--- src/rtl/vector_operand_collector.sv ---
// Operand fetch stage that reads vs2, vs1 and v0 through one synchronous VRF port and
// hands them to the vector add unit. Optional v0 cache: VECTOR_OPERAND_COLLECTOR_V0_CACHE_EN.
package riscv_v_pkg;
    localparam int unsigned VLEN = 128;

    typedef struct packed {
        logic [3:0] op;
        logic [2:0] sew;
        logic [4:0] vd;
        logic       vm;
    } execution_vector_t;
endpackage

module vector_operand_collector
    import riscv_v_pkg::*;
#(
    parameter int unsigned VREG_ADDR_W = 5
) (
    input  logic                   clock,
    input  logic                   reset_n,
    input  logic                   issue_valid,
    output logic                   issue_ready,
    input  execution_vector_t      issue_execution_vector,
    input  logic [VREG_ADDR_W-1:0] issue_vs2_addr,
    input  logic [VREG_ADDR_W-1:0] issue_vs1_addr,
    input  logic                   issue_vs1_en,
    input  logic [VLEN-1:0]        issue_vs1_bypass,
    input  logic                   issue_vm,
    output logic                   vrf_read_enable,
    output logic [VREG_ADDR_W-1:0] vrf_read_addr,
    input  logic [VLEN-1:0]        vrf_read_data,
    input  logic                   v0_invalidate,
    output execution_vector_t      execution_vector,
    output logic [VLEN-1:0]        vs2,
    output logic [VLEN-1:0]        vs1,
    output logic [VLEN-1:0]        v0,
    output logic                   operands_valid,
    input  logic                   operands_ready
);

    typedef enum logic [1:0] {
        IDLE  = 2'd0,
        FETCH = 2'd1,
        DRAIN = 2'd2,
        HOLD  = 2'd3
    } state_t;

    localparam logic [1:0] TAG_VS2 = 2'd0;
    localparam logic [1:0] TAG_VS1 = 2'd1;
    localparam logic [1:0] TAG_V0  = 2'd2;

    state_t                   state_r;
    logic [VREG_ADDR_W-1:0]   vs1_addr_r;
    logic                     pend_vs1_r;
    logic                     pend_v0_r;
    logic [1:0]               rd_tag_r;
    logic                     cap_valid_r;
    logic [1:0]               cap_tag_r;
    logic                     accept_s;
    logic                     cache_hit_s;
    logic [VLEN-1:0]          v0_cache_s;

    assign accept_s = issue_valid && issue_ready;

`ifdef VECTOR_OPERAND_COLLECTOR_V0_CACHE_EN
    logic [VLEN-1:0] v0_cache_r;
    logic            v0_cache_valid_r;

    // An invalidate in the accept cycle forces a fresh VRF read of v0.
    assign cache_hit_s = v0_cache_valid_r && !v0_invalidate;
    assign v0_cache_s  = v0_cache_r;

    // v0 cache fill on every v0 capture; a coincident invalidate leaves it invalid.
    always_ff @(posedge clock or negedge reset_n) begin
        if (!reset_n) begin
            v0_cache_r       <= '0;
            v0_cache_valid_r <= 1'b0;
        end else if (cap_valid_r && (cap_tag_r == TAG_V0)) begin
            v0_cache_r       <= vrf_read_data;
            v0_cache_valid_r <= !v0_invalidate;
        end else if (v0_invalidate) begin
            v0_cache_valid_r <= 1'b0;
        end
    end
`else
    logic unused_v0_invalidate_s;

    assign cache_hit_s            = 1'b0;
    assign v0_cache_s             = '0;
    assign unused_v0_invalidate_s = v0_invalidate;
`endif

    // Fetch sequencer, read-data capture pipeline and registered handshake outputs.
    always_ff @(posedge clock or negedge reset_n) begin
        if (!reset_n) begin
            state_r          <= IDLE;
            issue_ready      <= 1'b1;
            operands_valid   <= 1'b0;
            vrf_read_enable  <= 1'b0;
            vrf_read_addr    <= '0;
            execution_vector <= '0;
            vs2              <= '0;
            vs1              <= '0;
            v0               <= '0;
            vs1_addr_r       <= '0;
            pend_vs1_r       <= 1'b0;
            pend_v0_r        <= 1'b0;
            rd_tag_r         <= TAG_VS2;
            cap_valid_r      <= 1'b0;
            cap_tag_r        <= TAG_VS2;
        end else begin
            // Read data arrives one cycle after the strobe, so the tag trails by one stage.
            cap_valid_r <= vrf_read_enable;
            cap_tag_r   <= rd_tag_r;
            if (cap_valid_r) begin
                case (cap_tag_r)
                    TAG_VS2: vs2 <= vrf_read_data;
                    TAG_VS1: vs1 <= vrf_read_data;
                    TAG_V0:  v0  <= vrf_read_data;
                    default: ;
                endcase
            end

            case (state_r)
                IDLE: begin
                    if (accept_s) begin
                        execution_vector <= issue_execution_vector;
                        vs1_addr_r       <= issue_vs1_addr;
                        pend_vs1_r       <= issue_vs1_en;
                        pend_v0_r        <= !issue_vm && !cache_hit_s;
                        if (!issue_vs1_en) begin
                            vs1 <= issue_vs1_bypass;
                        end
                        if (issue_vm) begin
                            v0 <= '1;
                        end else if (cache_hit_s) begin
                            v0 <= v0_cache_s;
                        end
                        vrf_read_enable <= 1'b1;
                        vrf_read_addr   <= issue_vs2_addr;
                        rd_tag_r        <= TAG_VS2;
                        issue_ready     <= 1'b0;
                        state_r         <= FETCH;
                    end
                end
                FETCH: begin
                    if (pend_vs1_r) begin
                        vrf_read_addr <= vs1_addr_r;
                        rd_tag_r      <= TAG_VS1;
                        pend_vs1_r    <= 1'b0;
                    end else if (pend_v0_r) begin
                        vrf_read_addr <= '0;
                        rd_tag_r      <= TAG_V0;
                        pend_v0_r     <= 1'b0;
                    end else begin
                        vrf_read_enable <= 1'b0;
                        state_r         <= DRAIN;
                    end
                end
                DRAIN: begin
                    operands_valid <= 1'b1;
                    state_r        <= HOLD;
                end
                HOLD: begin
                    if (operands_ready) begin
                        operands_valid <= 1'b0;
                        issue_ready    <= 1'b1;
                        state_r        <= IDLE;
                    end
                end
                default: begin
                    operands_valid  <= 1'b0;
                    vrf_read_enable <= 1'b0;
                    issue_ready     <= 1'b1;
                    state_r         <= IDLE;
                end
            endcase
        end
    end

endmodule

--- config.mk ---
export PLATFORM = asap7
export DESIGN_NAME = vector_operand_collector
export DESIGN_NICKNAME = d
export VERILOG_FILES = /design/src/rtl/vector_operand_collector.sv
export SDC_FILE = /design/constraint.sdc
export NUM_CORES = 1
export LEC_CHECK = 0
export ABC_AREA = 1
export BUFFER_PORTS_ARGS = -buffer_cell BUFx2_ASAP7_75t_R
export CAP_MARGIN = 10
export CORE_MARGIN = 3
export CORE_UTILIZATION = 50
export CORNER = WC
export DETAILED_ROUTE_END_ITERATION = 6
export PLACE_DENSITY = 0.81
export SLEW_MARGIN = 20
export SYNTH_ARGS = -nofsm -noshare
export SYNTH_HDL_FRONTEND = slang
export SYNTH_SLANG_ARGS = --single-unit
--- constraint.sdc ---
# times in ps, capacitances in fF
create_clock -name clock -period 750 [get_ports clock]
set_input_delay 112.5 -clock clock [delete_from_list [all_inputs] [get_ports clock]]
set_output_delay 112.5 -clock clock [all_outputs]
set_load 2 [all_outputs]
==> impl_metrics.csv, run 1 <==
group,metric,value,unit
run_status,status,"complete, no violations",
worst_setup_path,cp.required,850,ps
drt,ant_nets,0,
worst_setup_path,cp_max_fo,52,
flow_run,max_cap_violations,0,
placed_design,hpwl,8553,um
clock_network,cts_tree,"done",
pwr,max-vdd-ir-drop,3.748,mV
worst_setup_path,r2r-start,"state_r[0]$_DFFE_PN0P_",
synthesis,syn_avg_cell_area,0.1372,um2
floorplan,start_util,50.97,%
worst_setup_path,crit_path_max_incr_delay,135,ps
pwr,p_seq_share,33.9,%
floorplan,rows,98,
min_path,hold_path_class,"input port to register",
drt,drt_iter0_markers,730,
drt,dr_wl_m3,4845,um
synthesis,synthAdderAreaFrac,0,%
sta,rsz0062_at_grt,"no",
floorplan,dieWidth,32.93,um
placed_design,port_buffers,689,
sta,post-route-min-period,591.2,ps
clock_network,cts_sinks,419,
worst_setup_path,worstPathCellList,"NAND2x2, NOR2x2, BUFx5, BUFx6f, NAND3x1, NAND2x1, NAND2x1",
min_path,worstHoldEndpoint,"v0[9]$_DFF_PN0_",
worst_setup_path,reg2reg_depth,7,
synthesis,syn_area,362.7,um2
sta,post-route-period-util,78.82,%
synthesis,synth_seq_cells,419,
grt,globalRoute.totalOverflow,0,
grt,grt_pass1_vias,23818,
worst_setup_path,rr_endpoint,"vs1[73]$_DFF_PN0_",
drt,num_vias,27040,
synthesis,synth_cells,2644,
final_layout,fin_nets,3980,
floorplan,core_region_area,711.6,um2
clock_network,h-tree-depth,1,
synthesis,synth_xor_area_share,0,%
pwr,clockPowerShare,13.2,%
drt,wirelength,11120,um
sta,finalHoldViolations,0,
worst_setup_path,critPathLaunchType,"register",
final_layout,drive_above_1_share,23.58,%
synthesis,synth_compound_area_share,4.265,%
sta,worst_pin_slew,259.5,ps
placed_design,place_area,427.9,um2
grt,grt_max_degree,83,
drt,drc_errors,0,
drt,m2Wirelength,3201,um
clock_network,cts_buffers,25,
floorplan,ios,691,
synthesis,yosysUniqueCellTypes,26,
pwr,p_per_area,6597,nW/um2
min_path,worstHoldStart,"vrf_read_data[9]",
placed_design,dp_cells,3886,
final_layout,fin_cells,3957,
worst_setup_path,endpoint_kind,"register",
final_layout,syn_to_final_growth,21.65,%
grt,grt_usage,11.78,%
pwr,p_leak,3765,nW
worst_setup_path,critPathMostFrequentCell,"NAND2x1",
pwr,combPwrFrac,52.9,%
sta,finalSetupTns,0,ps
sta,slew-limit-headroom,18.92,%
worst_setup_path,crit_type,"register to register",
worst_setup_path,timing.reg2reg.setup_slack,159,ps
final_layout,antenna_cells,0,
grt,grt_first_pass_wirelength,15590,um
pwr,switching_power,1.222,mW
sta,skew,16.96,ps
synthesis,yosysSeqAreaShare,43.80,%
synthesis,synth-simple-area-share,40.57,%
drt,wl_per_cell,2.809,um
pwr,p_sw_share,42.00,%
min_path,hold-path-cell-count,3,
sta,slew_viol_final,0,
sta,setup_violations,0,
pwr,p_int,1.684,mW
floorplan,die_h,32.93,um
synthesis,yosysWarningCount,1,
clock_network,clkLatencyLatePin,143,ps
sta,fmax,1692,MHz
clock_network,cts.path.max_buffers,3,
synthesis,synth_comb_area_leader,"simple AND/OR/NAND/NOR gates",
worst_setup_path,crit_slowest_cell,"DFFASRHQNx1",
drt,drt_first_pass_iters,4,
floorplan,die-area,1084,um2
drt,dr_wl_m4,2188,um
worst_setup_path,arrival,691,ps
final_layout,design_area,441.2,um2
clock_network,clk_pin_slew_worst_paths,27,ps
clock_network,root_buffer,"BUFx8",
placed_design,globalplace.congestion,0.5930,
final_layout,fin_util,62.00,%
drt,viasPerCell,6.833,
worst max path at each step:
stage | start | end | slack, ps | cells past startpoint
finish | state_r[0]$_DFFE_PN0P_ | vs1[73]$_DFF_PN0_ | 159 | 7
global route | state_r[0]$_DFFE_PN0P_ | vs1[83]$_DFF_PN0_ | 149 | 7
CTS | state_r[1]$_DFFE_PN0P_ | vs1[108]$_DFF_PN0_ | 181 | 7
detailed placement | issue_vs1_en | vs1[67]$_DFF_PN0_ | 181 | 7
global placement | issue_vs1_en | vs1[71]$_DFF_PN0_ | 179 | 7
floorplan | state_r[1]$_DFFE_PN0P_ | vs1[100]$_DFF_PN0_ | 354 | 7
state kept, by name, indices dropped and copies added, names as in the netlist:
register	cells
cap_tag_r	2
cap_valid_r	1
execution_vector	13
issue_ready	1
operands_valid	1
pend_v0_r	1
pend_vs1_r	1
rd_tag_r	2
state_r	2
v0	128
vrf_read_addr	5
vrf_read_enable	1
vs1	128
vs1_addr_r	5
vs2	128
repair_timing:
| item | 4_1_cts | 5_1_grt |
|---|---|---|
| hold endpoints to repair | 65 | 0 |
| gates resized for setup | 0 | 0 |
| hold buffers | 21 | 0 |
| setup buffers | 0 | 0 |
synth_stat cells:
master       instances  area [um2]
BUFx3               24       2.100
DFFASRHQNx1        419       158.8
BUFx10               1      0.2041
OA21x2               2      0.2041
BUFx6f               6      0.8748
NAND3x1            385       61.75
NAND2x1            749       65.52
AND3x1             130       11.37
OAI22x1              1      0.1458
AND2x2               1     0.08748
NAND2x2             38       5.540
OR2x2                5      0.4374
BUFx12f             11       2.887
AO22x1               1      0.1312
OR3x1                1     0.08748
INVx2                1     0.05832
AOI21x1              3      0.3499
TIEHIx1              1     0.04374
NOR2x1              25       2.187
BUFx4f              36       4.199
OAI21x1             14       1.633
NOR2x2               1      0.1458
BUFx2               97       7.071
AO21x1             147       12.86
AOI22x1              1      0.1458
INVx1              544       23.79
critical path: cells and delay by family, from the launching register on:
family | cells | cell delay [ps]
simple gates | 5 | 195
flops | 1 | 135
buf+inv | 2 | 158
cells by family after synthesis:
kind of cell	after synthesis
buf+inv	720
flops	419
compound gates	169
simple gates	1335
other cells	1
layout by cell type, fill, tap and decap left out, drive strengths merged:
| cell | instances |
|---|---|
| BUF | 812 |
| NAND2 | 787 |
| INV | 557 |
| DFFASRHQN | 419 |
| TIEHI | 419 |
| NAND3 | 385 |
| AO21 | 147 |
| AND3 | 130 |
| NOR2 | 26 |
| OAI21 | 14 |
| OR2 | 5 |
| AOI21 | 3 |
| OA21 | 2 |
| AND2 | 1 |
| OAI22 | 1 |
| AOI22 | 1 |
| OR3 | 1 |
| AO22 | 1 |
through the flow:
| step | power (mW) | setup slack, ps | hold WS, ps |
|---|---|---|---|
| floorplan | 2.071 | 354.2 | 69.66 |
| global placement | 2.514 | 179.3 | 82.85 |
| detailed placement | 2.532 | 181.0 | 82.42 |
| CTS | 2.917 | 180.8 | 0.8897 |
| global route | 3.021 | 149.2 | 4.484 |
| finish | 2.910 | 158.8 | 11.20 |
area by class of cell:
class                   instances  area, um2
flip-flops and latches        419      158.8
inverters                     545      23.98
clock inverters                12      1.079
clock buffers                  32      8.529
fillers                      3566      270.4
repair buffers                780      60.64
well taps                     246      7.173
tie cells                     419      18.33
multi-input cells            1504      162.6
routing by layer:
layer | track usage (%) | share of wire [%]
M7 | 0 | 0
M6 | 0 | 0.11
M5 | 4.960 | 7.8
M4 | 7.651 | 20
M3 | 21.72 | 44
M2 | 24.08 | 29
power by group through the flow:
stage | logic [mW] | registers, mW | clock network (mW)
floorplan | 1.09 | 0.985 | 0
global placement | 1.52 | 0.993 | 0
detailed placement | 1.53 | 0.998 | 0
CTS | 1.54 | 0.987 | 0.385
global route | 1.62 | 0.998 | 0.401
finish | 1.54 | 0.986 | 0.384
(Power assumes the default switching activity.)
==> run 2, diff against run 1 <==
- PLACE_DENSITY: 0.81 -> 0.84
- clock period: 750 -> 520 ps (I/O delays scaled with it)
==> run 2 against run 1 <==
Effect of this change: combinational power increased by 50%; largest cell class unchanged; die area unchanged; first-iteration DRC count decreased by 9.5%.
==> impl_metrics.csv, run 2 (same netlist as run 1, synthesis figures left out) <==
group,metric,value,unit
grt,globalRoute.totalOverflow,0,
clock_network,clk_pin_slew_worst_paths,26,ps
min_path,hold-path-cell-count,5,
final_layout,fin_nets,4351,
drt,ant_nets,0,
sta,finalSetupTns,0,ps
final_layout,fill_cells,2991,
floorplan,core_region_area,711.6,um2
pwr,clockPowerShare,13.6,%
floorplan,start_util,50.97,%
final_layout,final_cell_mix,"BUFx2, NAND2x1, INVx1, DFFASRHQNx1, TIEHIx1",
sta,post-route-period-util,94.42,%
final_layout,drive_above_1_share,30.51,%
grt,grt_usage,12.81,%
drt,drc_errors,0,
drt,drt_iter0_markers,661,
min_path,hold_path_class,"input port to register",
final_layout,final_common_cell,"BUFx2",
sta,worst_pin_slew,258.6,ps
sta,skew,17.99,ps
clock_network,cts.path.max_buffers,3,
floorplan,die-area,1084,um2
sta,slew_viol_final,0,
min_path,worstHoldStart,"issue_vs1_bypass[97]",
worst_setup_path,endpoint_kind,"register",
placed_design,globalplace.congestion,0.5877,
min_path,worstHoldEndpoint,"vs1[97]$_DFF_PN0_",
worst_setup_path,crit_type,"register to register",
sta,setup_violations,0,
drt,num_vias,29832,
pwr,max-vdd-ir-drop,5.784,mV
floorplan,ios,691,
placed_design,port_buffers,689,
pwr,switching_power,1.824,mW
worst_setup_path,cp.required,622,ps
sta,finalHoldViolations,0,
worst_setup_path,r2r-start,"state_r[1]$_DFFE_PN0P_",
sta,rsz0062_at_grt,"no",
pwr,p_per_area,9224,nW/um2
final_layout,syn_to_final_growth,29.25,%
floorplan,rows,98,
worst_setup_path,arrival,593,ps
worst_setup_path,critPathLaunch,"state_r[1]$_DFFE_PN0P_",
clock_network,cts_buffers,26,
sta,slew-limit-headroom,19.18,%
worst_setup_path,cp_max_fo,25,
final_layout,top_regs,"v0 (128), vs1 (128), vs2 (128)",
clock_network,cts_sinks,419,
clock_network,root_buffer,"BUFx8",
clock_network,cts_tree,"done",
worst_setup_path,rr_endpoint,"vs1[57]$_DFF_PN0_",
drt,wl_per_cell,2.790,um
grt,grt_max_degree,67,
sta,fmax,2037,MHz
run_status,status,"complete, no violations",
worst_setup_path,reg2reg_depth,7,
worst_setup_path,critPathLaunchType,"register",
pwr,p_sw_share,42.19,%
pwr,p_seq_share,33.0,%
clock_network,h-tree-depth,1,
drt,viasPerCell,6.894,
final_layout,antenna_cells,0,
grt,grt_pass1_vias,26867,
drt,drt_first_pass_iters,6,
pwr,power.total,4.324,mW
placed_design,hpwl,8851,um
sta,post-route-min-period,491.0,ps
final_layout,fin_util,65.87,%
clock_network,clkLatencyLatePin,144,ps
pwr,p_int,2.495,mW
pwr,p_leak,4154,nW
grt,grt_first_pass_wirelength,17090,um
pwr,combPwrFrac,53.3,%
floorplan,die_h,32.93,um
floorplan,dieWidth,32.93,um
worst_setup_path,timing.reg2reg.setup_slack,29,ps
flow_run,max_cap_violations,0,
drt,wirelength,12070,um
==> run 2: cell count changes in the layout (fill, tap and decap cells not counted) <==
cell | previous run | this run
CKINVDCx8 | 0 | 1
BUFx10 | 1 | 3
BUFx24 | 2 | 0
BUFx3 | 7 | 17
BUFx16f | 26 | 24
BUFx2 | 738 | 1087
BUFx5 | 14 | 15
INVx4 | 8 | 6
BUFx6f | 17 | 30
BUFx8 | 7 | 9
INVx3 | 4 | 2
==> run 2: area by class of cell <==
| class | count | area, um2 | area share, % |
|---|---|---|---|
| Sequential cell | 419 | 158.8 | 33.89 |
| Clock buffer | 35 | 9.608 | 2.050 |
| Inverter | 545 | 23.98 | 5.117 |
| Timing Repair Buffer | 1150 | 87.13 | 18.59 |
| Clock inverter | 9 | 1.079 | 0.2302 |
| Multi-Input combinational cell | 1504 | 162.6 | 34.69 |
| Tap cell | 246 | 7.173 | 1.530 |
| Tie cell | 419 | 18.33 | 3.910 |
==> run 2: routing by layer <==
| layer | vias up | GRT usage, % | part of all wire, % | wire (um) |
|---|---|---|---|---|
| M1 | 10336 | - | - | - |
| M2 | 15665 | 25.30 | 26 | 3188 |
| M3 | 3239 | 25.12 | 46 | 5514 |
| M4 | 568 | 8.124 | 21 | 2553 |
| M5 | 22 | 4.582 | 6.7 | 806 |
| M6 | 2 | 0 | 0.058 | 7 |
| M7 | - | 0 | 0.017 | 2 |
==> run 2: how the worst max path moves through the flow <==
stage	end	slack (ps)	cells after the start
2_1_floorplan	vs1[100]$_DFF_PN0_	124	7
3_3_place_gp	v0[35]$_DFF_PN0_	58	5
3_5_place_dp	vs1[82]$_DFF_PN0_	51	7
4_1_cts	v0[32]$_DFF_PN0_	39	5
5_1_grt	vs1[57]$_DFF_PN0_	21	7
6_report	vs1[57]$_DFF_PN0_	29	7
==> run 2: power by group through the flow <==
stage,logic (mW),registers [mW],clock network [mW]
6_report,2.31,1.43,0.590
5_1_grt,2.41,1.44,0.612
4_1_cts,2.29,1.42,0.590
3_5_place_dp,2.24,1.44,0
3_3_place_gp,2.22,1.43,0
2_1_floorplan,1.57,1.42,0
==> run 2: repair_timing <==
| action | 4_1_cts | 5_1_grt |
|---|---|---|
| hold endpoints to repair | 452 | 4 |
| setup buffers | 0 | 0 |
| hold buffers | 354 | 4 |
==> run 2: critical path, cell delays in order, from the launching register on <==
cell and delay, ps:
DFFASRHQNx1 132, NAND2x2 47, NOR2x2 40, BUFx6f 56, BUFx6f 63, NAND3x1 37, NAND2x1 28, NAND2x1 20
==> run 2: through the flow <==
| stage | hold slack, ps | cell area [um2] | worst slack (ps) | std cells |
|---|---|---|---|---|
| finish | 5.313 | 468.7 | 29.01 | 4327 |
| global route | 0.1648 | 468.7 | 20.82 | 4327 |
| CTS | 0.1832 | 468.4 | 38.81 | 4323 |
| detailed placement | 82.18 | 431.8 | 50.86 | 3925 |
| global placement | 82.61 | 431.8 | 57.99 | 3925 |
| floorplan | 35.16 | 380.9 | 124.2 | 3062 |
==> run 3, diff against run 2 <==
- CORE_UTILIZATION: 50 -> 30
- PLACE_DENSITY: 0.84 -> 0.58
==> run 3 against run 2 <==
Effect of this change: via count fell by 1.9%; die area is 53% higher; critical path depth unchanged; cell area up 2.1%; final cell count is 4.0% higher; routed wire length is 7.9% higher; clock power shrank 1%; sequential power barely moved; non-clock buffer count up 99; worst setup slack gained 4.6 ps; count of clock-buffer cells in the layout is 3 lower.
==> impl_metrics.csv, run 3 (same netlist as run 1, synthesis figures left out) <==
group,metric,value,unit
sta,slew_viol_final,0,
pwr,clockPowerShare,13.5,%
worst_setup_path,r2r-start,"state_r[1]$_DFFE_PN0P_",
grt,m2_usage,20.15,%
flow_run,max_cap_violations,0,
worst_setup_path,critPathLaunchType,"register",
worst_setup_path,cp_top_family,"simple AND/OR/NAND/NOR gates",
final_layout,antenna_cells,0,
pwr,max-vdd-ir-drop,2.666,mV
drt,wl_per_cell,2.895,um
sta,timing.hold.ws,9.737,ps
grt,grt_usage,9.050,%
placed_design,globalplace.congestion,0.5812,
worst_setup_path,worstPathCellList,"NAND2x2, NOR2x2, BUFx5, BUFx3, NAND3x1, NAND2x1, NAND2x1",
clock_network,clkLatencyLatePin,147,ps
worst_setup_path,arrival,596,ps
floorplan,dieWidth,40.77,um
sta,worst_pin_slew,232.2,ps
final_layout,final_common_cell,"BUFx2",
drt,wirelength,13030,um
pwr,p_int,2.500,mW
worst_setup_path,critPathMostFrequentCell,"NAND2x1",
final_layout,design_area,478.6,um2
final_layout,syn_to_final_growth,31.98,%
floorplan,die-area,1662,um2
drt,ant_nets,0,
sta,slew-limit-headroom,27.45,%
drt,drt_iter0_markers,718,
final_layout,top_regs,"v0 (128), vs1 (128), vs2 (128)",
worst_setup_path,rr_endpoint,"vs1[46]$_DFF_PN0_",
clock_network,cts_tree,"done",
drt,num_vias,29256,
grt,globalRoute.totalOverflow,0,
sta,rsz0062_at_grt,"no",
clock_network,cts_buffers,27,
placed_design,hpwl,9935,um
placed_design,place_area,436.1,um2
run_status,status,"complete, no violations",
placed_design,dp_cells,4020,
sta,skew,15.30,ps
sta,fmax,2056,MHz
clock_network,root_buffer,"BUFx8",
final_layout,fin_util,40.20,%
min_path,worstHoldEndpoint,"v0[27]$_DFF_PN0_",
pwr,switching_power,1.820,mW
floorplan,start_util,30.46,%
min_path,hold-path-cell-count,4,
final_layout,drive_above_1_share,32.19,%
grt,grt.m4_usage,5.818,%
pwr,p_per_area,9035,nW/um2
floorplan,die_h,40.77,um
sta,post-route-min-period,486.4,ps
pwr,p_leak,4292,nW
pwr,combPwrFrac,53.7,%
pwr,p_seq_share,32.8,%
grt,grt_pass1_vias,25671,
clock_network,cts.path.max_buffers,3,
worst_setup_path,cp.required,629,ps
clock_network,cts_sinks,419,
grt,use_m3,15.86,%
worst_setup_path,endpoint_kind,"register",
drt,drt_first_pass_iters,6,
sta,finalSetupTns,0,ps
grt,busiest_layer,"M2",
worst_setup_path,reg2reg_depth,7,
placed_design,port_buffers,689,
worst_setup_path,crit_path_max_incr_delay,131,ps
drt,drc_errors,0,
drt,viasPerCell,6.501,
worst_setup_path,crit_slowest_cell,"DFFASRHQNx1",
grt,grt_max_degree,81,
min_path,worstHoldStart,"vrf_read_data[27]",
worst_setup_path,timing.reg2reg.setup_slack,34,ps
final_layout,fin_cells,4500,
clock_network,h-tree-depth,1,
sta,post-route-period-util,93.53,%
final_layout,fin_nets,4451,
floorplan,rows,127,
clock_network,postCtsSetupBuffers,0,
sta,finalHoldViolations,0,
pwr,p_sw_share,42.09,%
floorplan,ios,691,
worst_setup_path,cp_max_fo,19,
min_path,hold_path_class,"input port to register",
final_layout,final_cell_mix,"BUFx2, NAND2x1, INVx1, DFFASRHQNx1, TIEHIx1",
worst_setup_path,crit_type,"register to register",
worst_setup_path,crit_buf_inv,2,
floorplan,core_region_area,1191,um2
clock_network,clk_pin_slew_worst_paths,25,ps
grt,grt_first_pass_wirelength,18040,um
sta,setup_violations,0,
run 3: cell types whose count changed in the layout (fill, tap and decap cells not counted):
cell / change
BUFx12: +1
BUFx16f: +2
BUFx2: +80
BUFx3: +19
BUFx5: -2
BUFx8: -4
INVx3: +2
INVx4: +3
INVx6: +1
INVx8: -1
run 3: layer usage:
metal / vias to the layer above / wire [um]
M7: - / 14
M6: 4 / 4
M5: 8 / 749
M4: 413 / 2333
M3: 2343 / 5396
M2: 15951 / 4530
M1: 10537 / -
run 3: final cells by class:
class,instances,area (um2)
fillers,5918,712.0
inverters,545,23.98
multi-input cells,1504,162.6
well taps,318,9.273
repair buffers,1249,95.32
flip-flops and latches,419,158.8
tie cells,419,18.33
clock inverters,14,1.458
clock buffers,32,8.850
run 3: power groups by stage:
stage | Clock (mW) | Sequential (mW) | Combinational [mW]
finish | 0.584 | 1.42 | 2.32
global placement | 0 | 1.43 | 2.27
global route | 0.615 | 1.43 | 2.47
detailed placement | 0 | 1.43 | 2.29
CTS | 0.592 | 1.42 | 2.35
floorplan | 0 | 1.42 | 1.57
run 3: what timing repair did:
| action | CTS | global route |
|---|---|---|
| endpoints found under the setup margin | 0 | 0 |
| endpoints found under the hold margin | 475 | 7 |
| hold buffers | 425 | 7 |
run 3: worst max path at each step:
stage / slack, ps / cells past startpoint / startpoint / to
4_1_cts: 32 / 7 / state_r[1]$_DFFE_PN0P_ / vs1[47]$_DFF_PN0_
5_1_grt: 16 / 7 / state_r[1]$_DFFE_PN0P_ / vs1[50]$_DFF_PN0_
3_5_place_dp: 45 / 7 / state_r[1]$_DFFE_PN0P_ / vs1[38]$_DFF_PN0_
3_3_place_gp: 48 / 7 / state_r[1]$_DFFE_PN0P_ / vs1[48]$_DFF_PN0_
2_1_floorplan: 124 / 7 / state_r[1]$_DFFE_PN0P_ / vs1[100]$_DFF_PN0_
6_report: 34 / 7 / state_r[1]$_DFFE_PN0P_ / vs1[46]$_DFF_PN0_
run 3: stage by stage:
step	setup slack (ps)	power, mW
after floorplan	124.2	2.986
after global placement	48.48	3.703
after detailed placement	45.35	3.717
after CTS	32.45	4.360
after global routing	15.54	4.513
final	33.65	4.325
run 3: worst register-to-register path, stage delays in order, from the launching register on:
cell and delay [ps]:
DFFASRHQNx1 131, NAND2x2 46, NOR2x2 35, BUFx5 57, BUFx3 83, NAND3x1 59
NAND2x1 22, NAND2x1 18
